The PDK used here is IHP SG13G2 with a modified .lib file: the timing, capacitance and power values were changed, while the .lef, .gds and wire RC files are unchanged. All results below are for the modified .lib, and differ from what the original PDK gives.

File: src/rtl/trng_vn_collector.sv
// Entropy collector for the ring-oscillator TRNG: decimation, von Neumann
// debiasing, stuck-source health check and word packing onto valid/ready.
module trng_vn_collector #(
    parameter int WIDTH       = 8,
    parameter int SAMPLE_DIV  = 4,
    parameter int WARMUP      = 16,
    parameter int STUCK_LIMIT = 32
) (
    input  logic             clock,
    input  logic             reset_n,
    input  logic             start,
    input  logic             raw_bit,
    output logic             ro_stop,
    output logic [WIDTH-1:0] data,
    output logic             valid,
    input  logic             ready,
    output logic             stuck,
    input  logic             clear_fault
);
    localparam int DW = $clog2(SAMPLE_DIV + 1);
    localparam int WW = $clog2(WARMUP + 1);
    localparam int BW = $clog2(WIDTH + 1);
    localparam int RW = $clog2(STUCK_LIMIT + 1);
    localparam logic [DW-1:0] DIV_LAST  = DW'(SAMPLE_DIV - 1);
    localparam logic [WW-1:0] WARM_LAST = WW'(WARMUP - 1);
    localparam logic [BW-1:0] BIT_LAST  = BW'(WIDTH - 1);
    localparam logic [RW-1:0] REP_MAX   = RW'(STUCK_LIMIT);

    typedef enum logic [2:0] {
        S_IDLE, S_WARMUP, S_COLLECT, S_HOLD, S_FAULT
    } state_t;

    state_t           state, state_n;
    logic [1:0]       sync;
    logic [WW-1:0]    warm_cnt;
    logic [DW-1:0]    div;
    logic [BW-1:0]    bit_cnt;
    logic [RW-1:0]    rep, rep_n;
    logic             pend, pend_bit, last_smp, smp;
    logic [WIDTH-1:0] shreg, word;
    logic             strobe, emit, done, fault, load, out_free, run;

    assign smp      = sync[1];
    assign out_free = !valid || ready;
    assign run      = (state == S_COLLECT || state == S_HOLD) &&
                      (state_n == S_COLLECT || state_n == S_HOLD);

    always_ff @(posedge clock or negedge reset_n) begin
        if (!reset_n) state <= S_IDLE;
        else          state <= state_n;
    end

    always_comb begin
        state_n = state;
        strobe  = 1'b0;
        emit    = 1'b0;
        done    = 1'b0;
        fault   = 1'b0;
        load    = 1'b0;
        rep_n   = rep;
        word    = shreg;
        unique case (state)
            S_IDLE: if (start) state_n = S_WARMUP;
            S_WARMUP: begin
                if (!start)                    state_n = S_IDLE;
                else if (warm_cnt == WARM_LAST) state_n = S_COLLECT;
            end
            S_COLLECT: begin
                strobe = (div == DIV_LAST);
                word   = {shreg[WIDTH-2:0], pend_bit};
                if (strobe) begin
                    rep_n = (rep != '0 && smp == last_smp) ? rep + 1'b1 : RW'(1);
                    emit  = pend && (pend_bit != smp);
                    done  = emit && (bit_cnt == BIT_LAST);
                    fault = (rep_n == REP_MAX);
                end
                // A health fault outranks both a stop request and a finished word
                if (fault)         state_n = S_FAULT;
                else if (!start)   state_n = S_IDLE;
                else if (done) begin
                    if (out_free) load    = 1'b1;
                    else          state_n = S_HOLD;
                end
            end
            S_HOLD: begin
                if (!start) state_n = S_IDLE;
                else if (out_free) begin
                    load    = 1'b1;
                    state_n = S_COLLECT;
                end
            end
            S_FAULT: if (clear_fault) state_n = S_IDLE;
            default: state_n = S_IDLE;
        endcase
    end

    always_ff @(posedge clock or negedge reset_n) begin
        if (!reset_n) begin
            sync     <= '0;
            ro_stop  <= 1'b1;
            stuck    <= 1'b0;
            valid    <= 1'b0;
            data     <= '0;
            warm_cnt <= '0;
            div      <= '0;
            bit_cnt  <= '0;
            rep      <= '0;
            pend     <= 1'b0;
            pend_bit <= 1'b0;
            last_smp <= 1'b0;
            shreg    <= '0;
        end else begin
            sync    <= {sync[0], raw_bit};
            ro_stop <= (state_n == S_IDLE) || (state_n == S_FAULT);
            stuck   <= (state_n == S_FAULT);
            if (load) begin
                valid <= 1'b1;
                data  <= word;
            end else if (ready) begin
                valid <= 1'b0;
            end
            warm_cnt <= (state == S_WARMUP) ? warm_cnt + 1'b1 : '0;
            if (!run) begin
                div      <= '0;
                bit_cnt  <= '0;
                rep      <= '0;
                pend     <= 1'b0;
                pend_bit <= 1'b0;
                last_smp <= 1'b0;
                shreg    <= '0;
            end else if (state == S_COLLECT) begin
                div <= strobe ? '0 : div + 1'b1;
                if (strobe) begin
                    pend     <= !pend;
                    rep      <= rep_n;
                    last_smp <= smp;
                    if (!pend) pend_bit <= smp;
                end
                if (emit) begin
                    shreg   <= word;
                    bit_cnt <= load ? '0 : bit_cnt + 1'b1;
                end
            end else if (load) begin
                bit_cnt <= '0;
            end
        end
    end
endmodule

File: config.mk
export PLATFORM = ihp-sg13g2
export DESIGN_NAME = trng_vn_collector
export DESIGN_NICKNAME = d
export VERILOG_FILES = /design/src/rtl/trng_vn_collector.sv
export SDC_FILE = /design/constraint.sdc
export NUM_CORES = 1
export LEC_CHECK = 0
export ABC_AREA = 1
export BUFFER_PORTS_ARGS = -buffer_cell sg13g2_buf_4
export CORE_MARGIN = 22
export CORE_UTILIZATION = 25
export DETAILED_ROUTE_END_ITERATION = 10
export GPL_TIMING_DRIVEN = 0
export LIB_FILES = /design/modified/sg13g2_stdcell_typ_1p20V_25C.lib
export SLEW_MARGIN = 20
export SYNTH_ARGS = -nofsm -noshare
export SYNTH_HDL_FRONTEND = slang
export SYNTH_SLANG_ARGS = --single-unit
File: constraint.sdc
create_clock -name clock -period 0.9 [get_ports clock]
set_input_delay 0.09 -clock clock [delete_from_list [all_inputs] [get_ports clock]]
set_output_delay 0.09 -clock clock [all_outputs]
set_load 0.02 [all_outputs]
File: ihp-sg13g2_excerpts/config.mk
# Excerpt of ihp-sg13g2/config.mk
# The design's config.mk overrides what is set with ?=.
export DONT_USE_CELLS += \
sg13g2_lgcp_1 \
sg13g2_sighold \
sg13g2_slgcp_1 \
sg13g2_dfrbp_2
export CORE_MARGIN ?= 17.5
export PLACE_DENSITY ?= 0.65
export MIN_ROUTING_LAYER    ?= Metal2
export MAX_ROUTING_LAYER    ?= Metal5
File: ihp-sg13g2_excerpts/tech.lef
# Excerpt of ihp-sg13g2/lef/sg13g2_tech.lef
LAYER Metal2
  TYPE ROUTING ;
  DIRECTION VERTICAL ;
  PITCH 0.48 ;
  WIDTH 0.20 ;
END Metal2
LAYER Metal3
  TYPE ROUTING ;
  DIRECTION HORIZONTAL ;
  PITCH 0.42 ;
  WIDTH 0.20 ;
END Metal3
LAYER Metal4
  TYPE ROUTING ;
  DIRECTION VERTICAL ;
  PITCH 0.48 ;
  WIDTH 0.20 ;
END Metal4
LAYER Metal5
  TYPE ROUTING ;
  DIRECTION HORIZONTAL ;
  PITCH 0.42 ;
  WIDTH 0.20 ;
END Metal5
# Excerpt of ihp-sg13g2/lef/sg13g2_stdcell.lef
SITE CoreSite
  CLASS CORE ;
  SIZE 0.48 BY 3.78 ;
END CoreSite
File: ihp-sg13g2_excerpts/setRC.tcl
# Excerpt of ihp-sg13g2/setRC.tcl
# kohm/um and pF/um, for estimates until the routed wires are extracted.
set_layer_rc -layer Metal2 -resistance 2.53519E-03 -capacitance 1.69121E-04
set_layer_rc -layer Metal3 -resistance 1.54329E-03 -capacitance 1.82832E-04
set_layer_rc -layer Metal4 -resistance 6.31424E-04 -capacitance 1.66454E-04
set_layer_rc -layer Metal5 -resistance 6.84051E-04 -capacitance 8.57431E-05
set_wire_rc -signal -resistance 2.07259E-03 -capacitance 1.73072E-04
set_wire_rc -clock -resistance 2.48603E-03 -capacitance 1.44812E-04
File: ihp-sg13g2_excerpts/modified/cells.lib
/* modified .lib (not the original values) */
/* Excerpt of the modified library that the flow read. Cells: for some kinds of gate, the type with
   the most instances after synthesis. It also covers part of the worst setup path after synthesis.
   Delay tables are given for some arcs of that path, cut to the rows and columns near its slews and
   loads. The other tables are samples, cut to their first index points. Everything else is left
   out. */
/* /design/modified/sg13g2_stdcell_typ_1p20V_25C.lib (modified) */
library (sg13g2_stdcell_typ_1p20V_25C) {
  delay_model : table_lookup;
  capacitive_load_unit (1,pf);
  leakage_power_unit : "1pW";
  time_unit : "1ns";
  voltage_unit : "1V";
  nom_voltage : 1.2;
  power_lut_template (POWER_7x7ds1) {
    variable_1 : input_transition_time;
    variable_2 : total_output_net_capacitance;
  }
  lu_table_template (TIMING_DELAY_7x7ds1) {
    variable_1 : input_net_transition;
    variable_2 : total_output_net_capacitance;
  }
  power_lut_template (passive_POWER_7x1ds1) {
    variable_1 : input_transition_time;
  }
  cell (sg13g2_a21oi_1) {
    area : 9.072;
    cell_leakage_power : 131.649;
    pin (Y) {
      direction : "output";
      function : "!((A1*A2)+B1)";
      max_capacitance : 0.3;
      timing () {
        related_pin : "A1";
        timing_sense : negative_unate;
        timing_type : combinational;
        cell_rise (TIMING_DELAY_7x7ds1) {
          index_1 ("0.0186, 0.0966");
          index_2 ("0.001, 0.0234, 0.039");
          values ( \
            "0.032368, 0.123305, 0.185428", \
            "0.050127, 0.145702, 0.208117" \
          );
        }
      }
      internal_power () {
        related_pin : "B1";
        rise_power (POWER_7x7ds1) {
          index_1 ("0.0186, 0.0966");
          index_2 ("0.001, 0.0234");
          values ( \
            "0.00209454, 0.00251245", \
            "0.00203902, 0.00228001" \
          );
        }
      }
    }
    pin (A1) {
      direction : "input";
      capacitance : 0.00217002;
      rise_capacitance : 0.00214986;
      fall_capacitance : 0.00219018;
    }
    pin (A2) {
      direction : "input";
      capacitance : 0.00219563;
      rise_capacitance : 0.00222899;
      fall_capacitance : 0.00216228;
    }
    pin (B1) {
      direction : "input";
      capacitance : 0.00207237;
      rise_capacitance : 0.00212314;
      fall_capacitance : 0.00202161;
    }
  }
  cell (sg13g2_buf_4) {
    area : 14.5152;
    pin (X) {
      direction : "output";
      function : "A";
      max_capacitance : 1.2;
      timing () {
        related_pin : "A";
        timing_sense : positive_unate;
        timing_type : combinational;
        cell_fall (TIMING_DELAY_7x7ds1) {
          index_1 ("0.0186, 0.0966");
          index_2 ("0.001, 0.0936, 0.156");
          values ( \
            "0.0593224, 0.120314, 0.153956", \
            "0.0948528, 0.156802, 0.190594" \
          );
        }
      }
    }
    pin (A) {
      direction : "input";
      capacitance : 0.00288768;
      rise_capacitance : 0.00301018;
      fall_capacitance : 0.00276519;
    }
  }
  cell (sg13g2_buf_8) {
    area : 23.5872;
    cell_leakage_power : 727.325;
    pin (X) {
      direction : "output";
      function : "A";
      max_capacitance : 2.4;
    }
    pin (A) {
      direction : "input";
      capacitance : 0.00668131;
      rise_capacitance : 0.0067929;
      fall_capacitance : 0.00656972;
    }
  }
  cell (sg13g2_dfrbpq_1) {
    area : 48.9888;
    cell_leakage_power : 1056.77;
    pin (Q) {
      direction : "output";
      function : "IQ";
      max_capacitance : 0.3;
      timing () {
        related_pin : "CLK";
        timing_sense : non_unate;
        timing_type : rising_edge;
        cell_fall (TIMING_DELAY_7x7ds1) {
          index_1 ("0.0186, 0.0966, 0.174");
          index_2 ("0.0234, 0.039");
          values ( \
            "0.127562, 0.148676", \
            "0.15058, 0.171778", \
            "0.165985, 0.18716" \
          );
        }
      }
    }
    pin (CLK) {
      direction : "input";
      capacitance : 0.00202187;
      rise_capacitance : 0.00216763;
      fall_capacitance : 0.00185181;
      internal_power () {
        rise_power (passive_POWER_7x1ds1) {
          index_1 ("0.0186, 0.0966");
          values ( \
            "0.00695948, 0.00671611" \
          );
        }
      }
    }
    pin (D) {
      direction : "input";
      capacitance : 0.00103632;
      rise_capacitance : 0.00102896;
      fall_capacitance : 0.0010437;
    }
    pin (RESET_B) {
      direction : "input";
      capacitance : 0.00371326;
      rise_capacitance : 0.00372051;
      fall_capacitance : 0.00370722;
    }
    ff (IQ,IQN) {
      clear : "RESET_B'";
      clocked_on : "CLK";
      next_state : "D";
    }
  }
  cell (sg13g2_inv_1) {
    area : 5.4432;
    cell_leakage_power : 129.787;
    pin (Y) {
      direction : "output";
      function : "!(A)";
      max_capacitance : 0.3;
    }
    pin (A) {
      direction : "input";
      capacitance : 0.00209324;
      rise_capacitance : 0.00213102;
      fall_capacitance : 0.00205547;
    }
  }
  cell (sg13g2_inv_2) {
    area : 7.2576;
    pin (Y) {
      direction : "output";
      function : "!(A)";
      max_capacitance : 0.6;
      timing () {
        related_pin : "A";
        timing_sense : negative_unate;
        timing_type : combinational;
        cell_rise (TIMING_DELAY_7x7ds1) {
          index_1 ("0.0186, 0.0966");
          index_2 ("0.001, 0.0468");
          values ( \
            "0.0119808, 0.0564824", \
            "0.0225545, 0.0848997" \
          );
        }
      }
    }
    pin (A) {
      direction : "input";
      capacitance : 0.00414266;
      rise_capacitance : 0.00421677;
      fall_capacitance : 0.00406855;
    }
  }
  cell (sg13g2_mux2_1) {
    area : 18.144;
    cell_leakage_power : 283.29;
    pin (X) {
      direction : "output";
      function : "(!S*A0)+(S*A1)";
      max_capacitance : 0.3;
      timing () {
        related_pin : "A0";
        timing_sense : positive_unate;
        timing_type : combinational;
        cell_rise (TIMING_DELAY_7x7ds1) {
          index_1 ("0.0186, 0.0966");
          index_2 ("0.001, 0.0234");
          values ( \
            "0.0583219, 0.110455", \
            "0.0845385, 0.136917" \
          );
        }
      }
    }
    pin (A0) {
      direction : "input";
      capacitance : 0.00228005;
      rise_capacitance : 0.00231487;
      fall_capacitance : 0.00224523;
    }
    pin (A1) {
      direction : "input";
      capacitance : 0.00236538;
      rise_capacitance : 0.00240006;
      fall_capacitance : 0.0023307;
    }
    pin (S) {
      direction : "input";
      capacitance : 0.00414125;
      rise_capacitance : 0.0041792;
      fall_capacitance : 0.0041033;
    }
  }
  cell (sg13g2_nand2_1) {
    area : 7.2576;
    cell_leakage_power : 135.68;
    pin (Y) {
      direction : "output";
      function : "!(A*B)";
      max_capacitance : 0.3;
      internal_power () {
        related_pin : "B";
        rise_power (POWER_7x7ds1) {
          index_1 ("0.0186, 0.0966, 0.174");
          index_2 ("0.001, 0.0234, 0.039");
          values ( \
            "0.00172634, 0.00185691, 0.00183506", \
            "0.00159133, 0.00173643, 0.00174103", \
            "0.00169429, 0.00168186, 0.0017147" \
          );
        }
      }
    }
    pin (A) {
      direction : "input";
      capacitance : 0.00204901;
      rise_capacitance : 0.00207862;
      fall_capacitance : 0.0020194;
    }
    pin (B) {
      direction : "input";
      capacitance : 0.00211447;
      rise_capacitance : 0.00219818;
      fall_capacitance : 0.00203074;
    }
  }
  cell (sg13g2_nand2_2) {
    area : 10.8864;
    pin (Y) {
      direction : "output";
      function : "!(A*B)";
      max_capacitance : 0.6;
      timing () {
        related_pin : "B";
        timing_sense : negative_unate;
        timing_type : combinational;
        cell_fall (TIMING_DELAY_7x7ds1) {
          index_1 ("0.0186, 0.0966, 0.174");
          index_2 ("0.001, 0.0468, 0.078");
          values ( \
            "0.0224717, 0.089234, 0.133784", \
            "0.0384282, 0.114003, 0.159032", \
            "0.0473866, 0.135141, 0.182211" \
          );
        }
      }
    }
    pin (A) {
      direction : "input";
      capacitance : 0.00397005;
      rise_capacitance : 0.0040358;
      fall_capacitance : 0.00390431;
    }
    pin (B) {
      direction : "input";
      capacitance : 0.00405632;
      rise_capacitance : 0.00422614;
      fall_capacitance : 0.0038865;
    }
  }
  cell (sg13g2_nor2_1) {
    area : 7.2576;
    cell_leakage_power : 117.751;
    pin (Y) {
      direction : "output";
      function : "!(A+B)";
      max_capacitance : 0.3;
      timing () {
        related_pin : "A";
        timing_sense : negative_unate;
        timing_type : combinational;
        cell_rise (TIMING_DELAY_7x7ds1) {
          index_1 ("0.0186, 0.0966");
          index_2 ("0.001, 0.0234, 0.039");
          values ( \
            "0.0293635, 0.121042, 0.183887", \
            "0.0459274, 0.142828, 0.205885" \
          );
        }
      }
    }
    pin (A) {
      direction : "input";
      capacitance : 0.00246295;
      rise_capacitance : 0.00243987;
      fall_capacitance : 0.00248604;
    }
    pin (B) {
      direction : "input";
      capacitance : 0.00236444;
      rise_capacitance : 0.00242414;
      fall_capacitance : 0.00230473;
    }
  }
  cell (sg13g2_o21ai_1) {
    area : 9.072;
    cell_leakage_power : 208.956;
    pin (Y) {
      direction : "output";
      function : "!((A1+A2)*B1)";
      max_capacitance : 0.3;
      timing () {
        related_pin : "A1";
        timing_sense : negative_unate;
        timing_type : combinational;
        cell_rise (TIMING_DELAY_7x7ds1) {
          index_1 ("0.0186, 0.0966, 0.174");
          index_2 ("0.001, 0.0234, 0.039");
          values ( \
            "0.0634994, 0.212446, 0.314435", \
            "0.0905809, 0.24323, 0.345488", \
            "0.10819, 0.269577, 0.372209" \
          );
        }
      }
    }
    pin (A1) {
      direction : "input";
      capacitance : 0.00296696;
      rise_capacitance : 0.00304848;
      fall_capacitance : 0.00288545;
    }
    pin (A2) {
      direction : "input";
      capacitance : 0.00293973;
      rise_capacitance : 0.00310424;
      fall_capacitance : 0.00277522;
    }
    pin (B1) {
      direction : "input";
      capacitance : 0.00282447;
      rise_capacitance : 0.00290367;
      fall_capacitance : 0.00274528;
    }
  }
  cell (sg13g2_xnor2_1) {
    area : 14.5152;
    cell_leakage_power : 455.755;
    pin (Y) {
      direction : "output";
      function : "!(A^B)";
      max_capacitance : 0.3;
      timing () {
        related_pin : "A";
        timing_sense : non_unate;
        timing_type : combinational;
        cell_rise (TIMING_DELAY_7x7ds1) {
          index_1 ("0.0186, 0.0966, 0.174");
          index_2 ("0.001, 0.0234");
          values ( \
            "0.0326377, 0.111849", \
            "0.0491627, 0.13115", \
            "0.0594283, 0.14782" \
          );
        }
      }
    }
    pin (A) {
      direction : "input";
      capacitance : 0.00562179;
      rise_capacitance : 0.00565498;
      fall_capacitance : 0.0055886;
    }
    pin (B) {
      direction : "input";
      capacitance : 0.00508831;
      rise_capacitance : 0.00510961;
      fall_capacitance : 0.00506701;
    }
  }
}
The following results are with the modified .lib, not the original.
# Yosys cells after proc, flatten, opt, wreduce, memory -nomap -nowiden
# Cells that the tools add are included.
dict set report word_totals {
  regBits 45
  wordCells 111
}
dict set report op_classes {
  n_eq_ne 20
  n_reduce_logical 19
  muxes 54
  addsub 4
}
# operator n
set ops {}
lappend ops {{two-way mux 3 bit} 13}
lappend ops {{two-way mux 8 bit} 4}
lappend ops {{two-way mux 6 bit} 5}
lappend ops {{two-way mux 1 bit} 24}
lappend ops {{two-way mux 4 bit} 5}
lappend ops {{== test 3 x 2 -> 1 bit, second input constant} 5}
lappend ops {{one-hot mux 3 bit (5 select lines)} 1}
lappend ops {{adder 6 x 1 -> 6 bit, second input constant} 1}
lappend ops {{== test 3 bit, second input constant} 2}
lappend ops {{== test 6 bit, second input constant} 1}
lappend ops {{zero test 3 bit} 2}
lappend ops {{inequality test 2 bit, second input constant} 3}
lappend ops {{AND reduction 2 bit} 3}
lappend ops {{AND reduction 3 bit} 2}
lappend ops {{nonzero test 6 bit} 1}
lappend ops {{adder 5 x 1 -> 5 bit, second input constant} 1}
lappend ops {{== test 5 x 4 -> 1 bit, second input constant} 1}
lappend ops {{two-way mux 5 bit} 1}
lappend ops {{adder 4 x 1 -> 4 bit, second input constant} 1}
lappend ops {{== test 4 x 3 -> 1 bit, second input constant} 1}
lappend ops {{logical AND 1 bit} 4}
lappend ops {{logical OR 1 bit} 4}
lappend ops {{inequality test 2 x 1 -> 1 bit, second input constant} 2}
lappend ops {{adder 3 x 1 -> 3 bit, second input constant} 1}
lappend ops {{other kinds (8)} 9}

# Depth between registers and ports, before layout
dict set report logic_depth {
  word_depth 14
  ltp_mapped 16
  ltp_nobuf 15
}

# Least setup slack after synthesis
# Ideal clock, no wire load.
dict set report synth_path {
  kind {register to register}
  from {register state[2]}
  to {register rep[2]}
  stages_incl_launch_ff 14
  required_ns 0.831
  setup_slack_ns 0.184
  arrival_ns 0.647
  setup_time_ns 0.069
  cell_sequence {dfrbpq_1 -> nor2_1 -> nand2_1 -> buf_8 -> inv_2 -> nand2_2 -> nand2_2 -> nand3_1 -> buf_4 -> inv_4 -> nand2_2 -> inv_4 -> nand2_1 -> nand2_2}
}
dict set report synth_via {
  elab_chain_cells 10
}
# item line
set synth_lines {}
lappend synth_lines {{start, declared} 33} ;# state_t state, state_n;
lappend synth_lines {{start signal, assigned} 50} ;# else state <= state_n;
lappend synth_lines {{two-way mux 3 bit} 81} ;# if (out_free) load = 1'b1;
lappend synth_lines {{two-way mux 3 bit} 80} ;# else if (done) begin
lappend synth_lines {{two-way mux 3 bit} 79} ;# else if (!start) state_n = S_IDLE;
lappend synth_lines {{two-way mux 3 bit} 78} ;# if (fault) state_n = S_FAULT;
lappend synth_lines {{one-hot mux 3 bit (5 select lines)} 62} ;# unique case (state)
lappend synth_lines {{== test 3 x 2 -> 1 bit} 46} ;# (state_n == S_COLLECT || state_n == S_HOLD);
lappend synth_lines {{logical OR 1 bit} 46}
lappend synth_lines {{logical AND 1 bit} 45} ;# assign run = (state == S_COLLECT || state == S_HOLD) &&
lappend synth_lines {{inequality test 2 x 1 -> 1 bit (no source line) / inequality test 2 bit (equally long branches)} -}
lappend synth_lines {{AND reduction 3 bit (no source line)} -}
lappend synth_lines {{end signal, assigned} 135} ;# rep <= rep_n;
lappend synth_lines {{end, declared} 38} ;# logic [RW-1:0] rep, rep_n;
# Parallel ways exist; a longest one is shown, timed or not.
# A chain may end at the register's enable or synchronous reset.

# Worst setup path in the final report
dict set report layout_path {
  from {register state[1]}
  to {register shreg[1]}
}
dict set report layout_via {
  elab_chain_cells 10
}
# item line
set layout_lines {}
lappend layout_lines {{two-way mux 3 bit} 81}
lappend layout_lines {{two-way mux 3 bit} 80}
lappend layout_lines {{two-way mux 3 bit} 79}
lappend layout_lines {{two-way mux 3 bit} 78}
lappend layout_lines {{one-hot mux 3 bit (5 select lines)} 62}
lappend layout_lines {{== test 3 x 2 -> 1 bit} 46}
lappend layout_lines {{logical OR 1 bit} 46}
lappend layout_lines {{logical AND 1 bit} 45}
lappend layout_lines {{inequality test 2 x 1 -> 1 bit (no source line) / inequality test 2 bit (equally long branches)} -}
lappend layout_lines {{AND reduction 2 bit (no source line)} -}
lappend layout_lines {{end signal, assigned} 140} ;# shreg <= word;
lappend layout_lines {{end, declared} 40} ;# logic [WIDTH-1:0] shreg, word;
# Parallel ways exist; a longest one is shown, timed or not. The select of a mux whose other input is x is not followed.

# Cells and area after synthesis, for the excerpt's cell types
# cell n area_um2
set synth_cell_usage {}
lappend synth_cell_usage {nand2_1 56 406.4}
lappend synth_cell_usage {dfrbpq_1 44 2155.5}
lappend synth_cell_usage {nor2_1 32 232.2}
lappend synth_cell_usage {inv_1 30 163.3}
lappend synth_cell_usage {a21oi_1 29 263.1}
lappend synth_cell_usage {nand2_2 12 130.6}
lappend synth_cell_usage {mux2_1 6 108.9}
lappend synth_cell_usage {xnor2_1 6 87.1}
lappend synth_cell_usage {buf_8 2 47.2}
lappend synth_cell_usage {buf_4 2 29.0}
lappend synth_cell_usage {o21ai_1 1 9.1}
lappend synth_cell_usage {inv_2 1 7.3}
lappend synth_cell_usage {{types not in the excerpt (12)} 49 489.9}
lappend synth_cell_usage {{all cells} 270 4129.6}

# Worst setup path after synthesis, arc by arc
# Ideal clock, no wire load.
dict set report synth_launch {
  kind {register to register}
  launch_clock_arrival_ns 0.0000
}
# cell arc edges input_slew_ns fanout output_load_pF cell_delay_ns t_out_ns
set synth_arcs {}
lappend synth_arcs {dfrbpq_1 {CLK to Q} {rise to fall} 0.0000 5 0.0286 0.1291 0.1291}
lappend synth_arcs {nor2_1 {A to Y} {fall to rise} 0.0574 3 0.0064 0.0601 0.1892}
lappend synth_arcs {nand2_1 {A to Y} {rise to fall} 0.0517 1 0.0066 0.0436 0.2328}
lappend synth_arcs {buf_8 {A to X} {fall to fall} 0.0366 10 0.0352 0.0795 0.3123}
lappend synth_arcs {inv_2 {A to Y} {fall to rise} 0.0278 7 0.0177 0.0302 0.3426}
lappend synth_arcs {nand2_2 {B to Y} {rise to fall} 0.0297 3 0.0088 0.0364 0.3790}
lappend synth_arcs {nand2_2 {A to Y} {fall to rise} 0.0262 3 0.0062 0.0201 0.3991}
lappend synth_arcs {nand3_1 {A to Y} {rise to fall} 0.0215 1 0.0028 0.0373 0.4364}
lappend synth_arcs {buf_4 {A to X} {fall to fall} 0.0335 5 0.0215 0.0797 0.5160}
lappend synth_arcs {inv_4 {A to Y} {fall to rise} 0.0302 4 0.0102 0.0174 0.5335}
lappend synth_arcs {nand2_2 {A to Y} {rise to fall} 0.0136 8 0.0235 0.0504 0.5838}
lappend synth_arcs {inv_4 {A to Y} {fall to rise} 0.0541 4 0.0103 0.0210 0.6048}
lappend synth_arcs {nand2_1 {A to Y} {rise to fall} 0.0164 1 0.0039 0.0279 0.6327}
lappend synth_arcs {nand2_2 {A to Y} {fall to rise} 0.0243 1 0.0010 0.0146 0.6473}
dict set report synth_path_end {
  arrival_ns 0.6473
  required_ns 0.8312
  setup_slack_ns 0.1838
}

The following results are with the modified .lib, not the original.
==> metrics.md <==
| Metric | Value |
|---|---|
| Status | `completed` |
| Ant diodes | `0` |
| Final WS setup | `between 0.04 and 0.05 ns` |
| Crit end category | `flip-flop` |
| R2R Path Start | `state[1]` |
| DR pass1 iterations | `4` |
| Die W | `between 150 and 200 um` |
| R2r worst-path depth | `13` |
| Largest fanout on the critical path | `8` |
| FP Rows | `33` |
| Port Buf Inserts | `16` |
| DRC viols | `0` |
| Starting Density | `0.258` |
| Grt ovf | `0` |
| DR vias/cell | `around 5.8` |
| Max-fanout violation count | `0` |
| Layout area overhead | `15.9%` |
| Largest net degree at the start of global routing | `9` |
| First-pass GRT wire length | `11.3 mm` |
| Post-Syn Area per Cell | `15.3 sq um` |
| CP Launch Type | `flip-flop` |
| Post-synth net total | `between 200 and 300` |
| Final TNS setup | `0 ns` |
| Fin util | `0.299` |
| Fin nets | `324` |
| Synth warn | `1` |
| Most frequent CP cell | `buf_8` |
| Detail Route Antenna Nets | `0` |
| Die height | `173 um` |
| Post-DP Area | `0.00444 sq mm` |
| Total CTS buffers | `9` |
| GP Congestion | `approximately 0.46` |
| Clk Latency, worst-skew pair | `0.20 ns` |
| Tcrit/Tclk final | `0.950` |
| WS Path Type | `flip-flop to flip-flop` |
| Yosys reg bits | `between 40 and 50` |
| GRT Util Overall | `0.0341` |
| Unrepaired setup endpoints after global routing | `true` |
| CP Cell Sequence | `inv_4 -> nor2_2 -> nand2_2 -> buf_8 -> buf_8 -> inv_4 -> nand2_2 -> nand2_2 -> nand3_1 -> buf_8 -> buf_8 -> buf_8 -> a21oi_1` |
| Cell area after synthesis | `0.00413 sq mm` |
| Max incr delay on CP | `0.12 ns` |
| Slowest CP cell | `dfrbpq_2` |
| Max-slew violations | `0` |
| Worst Path Arrival | `0.99 ns` |
| CTS Sinks | `44` |
| Final hold violations | `0` |
| Ports | `17` |
| Pre-CTS setup slack | `-0.166 ns` |
| Minimum clock period | `0.855 ns` |
| Final Hold Slack | `0.0252 ns` |
| Detailed Route Iter0 Violations | `63` |
| Post-synth top cells | `56 x nand2_1, 44 x dfrbpq_1, 32 x nor2_1` |
| Power Density | `521 mW/mm^2` |
| Clk slew on worst S/H paths | `0.04 ns` |
| Tightest Pin Transition | `0.187 ns` |
| Number of global-route vias before repair | `approximately 1900` |
| Yosys cell types | `24` |
| R2r endpoint | `shreg[1]` |
| HP Class | `input pin to asynchronous set/reset pin` |
| Clock Skew | `between 0.003 and 0.004 ns` |
| Worst EP required | `a little over 1 ns` |
| Routed WL | `7.01 mm` |
| Sequential area share after synthesis | `0.522` |
| Leak Pwr | `1180 nW` |
| Worst vdd ir | `roughly 9.3 mV` |
| TritonCTS clock tree | `built` |
| Die ar. | `roughly 0.030 sq mm` |
| Vias | `1840` |
| Max Cap Viol | `0` |
| Largest cells by area after synthesis | `dfrbpq_1 52%, nand2_1 9.8%, a21oi_1 6.4%` |
| Root Buffer | `buf_4` |
| Normalized max-slew margin | `0.926` |
| Synth area leader | `dfrbpq_1` |
| H-tree depth | `3` |
| Setup slack, reg-to-reg | `0.05 ns` |
| Most frequent cell after synthesis | `nand2_1` |
| Synth Instances | `270` |
| DR WL/cell | `roughly 22 um` |
| Worst-case clock buffer depth | `2` |
| Fin area | `0.00479 sq mm` |
| Top FF cell, synth | `dfrbpq_1` |
| Core footprint | `between 0.015 and 0.02 sq mm` |
| Synth top area share | `0.522` |
| Share of layout cells above drive strength 1 | `0.209` |
| Initial antenna violation count | `0` |
| # setup viols final | `0` |
| Fmax | `1170 MHz` |
| Post-DP HPWL | `5.23 mm` |
| TAP cells | `0` |
==> cell families after synthesis <==
logic type,Yosys count,share of synthesized area
AOI/OAI and AO/OA,32,0.0725
xor gates and xnor gates,8,0.0281
buffers and inverters,40,0.0721
DFF,44,0.522
muxes,6,0.0264
and+or+nand+nor,140,0.279
==> where the power goes <==
| group | switching [mW] | internal [mW] |
|---|---|---|
| sequential | 0.00999 | 1.65 |
| clock | 0.367 | 0.379 |
| combinational | 0.0488 | 0.0360 |
| total | 0.426 | 2.06 |
==> per-stage QoR <==
step,power (mW),cells
6_report,2.49,320
5_1_grt,2.60,320
4_1_cts,2.53,312
3_5_place_dp,1.76,297
3_3_place_gp,1.75,286
2_1_floorplan,1.70,270
==> timing repair <==
action                     CTS  global route
hold buffers                 1             0
gates resized for setup      9            16
setup buffers                1             8
hold endpoints to repair     1             0
pin swaps                    1             3
setup endpoints to repair   31            23
==> cell usage in the layout, fill, tap and decap left out <==
| cell type | n |
|---|---|
| a21o_1 | 1 |
| a21oi_1 | 27 |
| a21oi_2 | 3 |
| buf_1 | 18 |
| buf_4 | 25 |
| buf_8 | 7 |
| dfrbpq_1 | 38 |
| dfrbpq_2 | 6 |
| dlygate4sd3_1 | 1 |
| inv_1 | 34 |
| inv_4 | 5 |
| mux2_1 | 6 |
| nand2_1 | 53 |
| nand2_2 | 15 |
| nand2b_1 | 5 |
| nand3_1 | 14 |
| nand4_1 | 5 |
| nor2_1 | 30 |
| nor2_2 | 4 |
| nor2b_1 | 2 |
| nor2b_2 | 2 |
| nor3_1 | 10 |
| o21ai_1 | 1 |
| xnor2_1 | 6 |
| xor2_1 | 2 |
==> worst max-delay path: cells and delay by family, from the launching register on <==
family / cells / cell delay (ns)
AOI/OAI and AO/OA: 1 / 0.04
buffers and inverters: 7 / 0.43
DFF: 1 / 0.12
and+or+nand+nor: 5 / 0.19
==> registers in the layout, indices dropped and copies added, names as in the netlist <==
register,flops
bit_cnt,4
div,3
state,3
data,8
sync,2
rep,6
ro_stop,1
shreg,8
last_smp,1
warm_cnt,5
valid,1
pend_bit,1
pend,1
==> routing by layer <==
metal	global-route usage	wire length, um
Metal2	0.0855	3830
Metal3	0.0546	2990
Metal4	0	188
Metal5	0	0
==> how the worst max path moves through the flow <==
stage | from | to | slack (ns) | depth (start not counted)
6_report | state[1] | shreg[1] | 0.05 | 13
5_1_grt | rep[0] | shreg[1] | -0.03 | 13
4_1_cts | state[1] | shreg[4] | 0.01 | 13
3_5_place_dp | state[1] | shreg[4] | -0.17 | 13
3_3_place_gp | state[1] | rep[2] | 0.09 | 14
2_1_floorplan | state[2] | rep[2] | 0.18 | 13
==> area by class of cell <==
cell class,instances,area [sq um]
Multi-Input combinational cell,186,1710
Fill cell,1070,11200
Clock buffer,9,131
Sequential cell,44,2170
Timing Repair Buffer,37,443
Clock inverter,4,21.8
Inverter,35,218
Buffer,5,102
(Power assumes the default switching activity.)
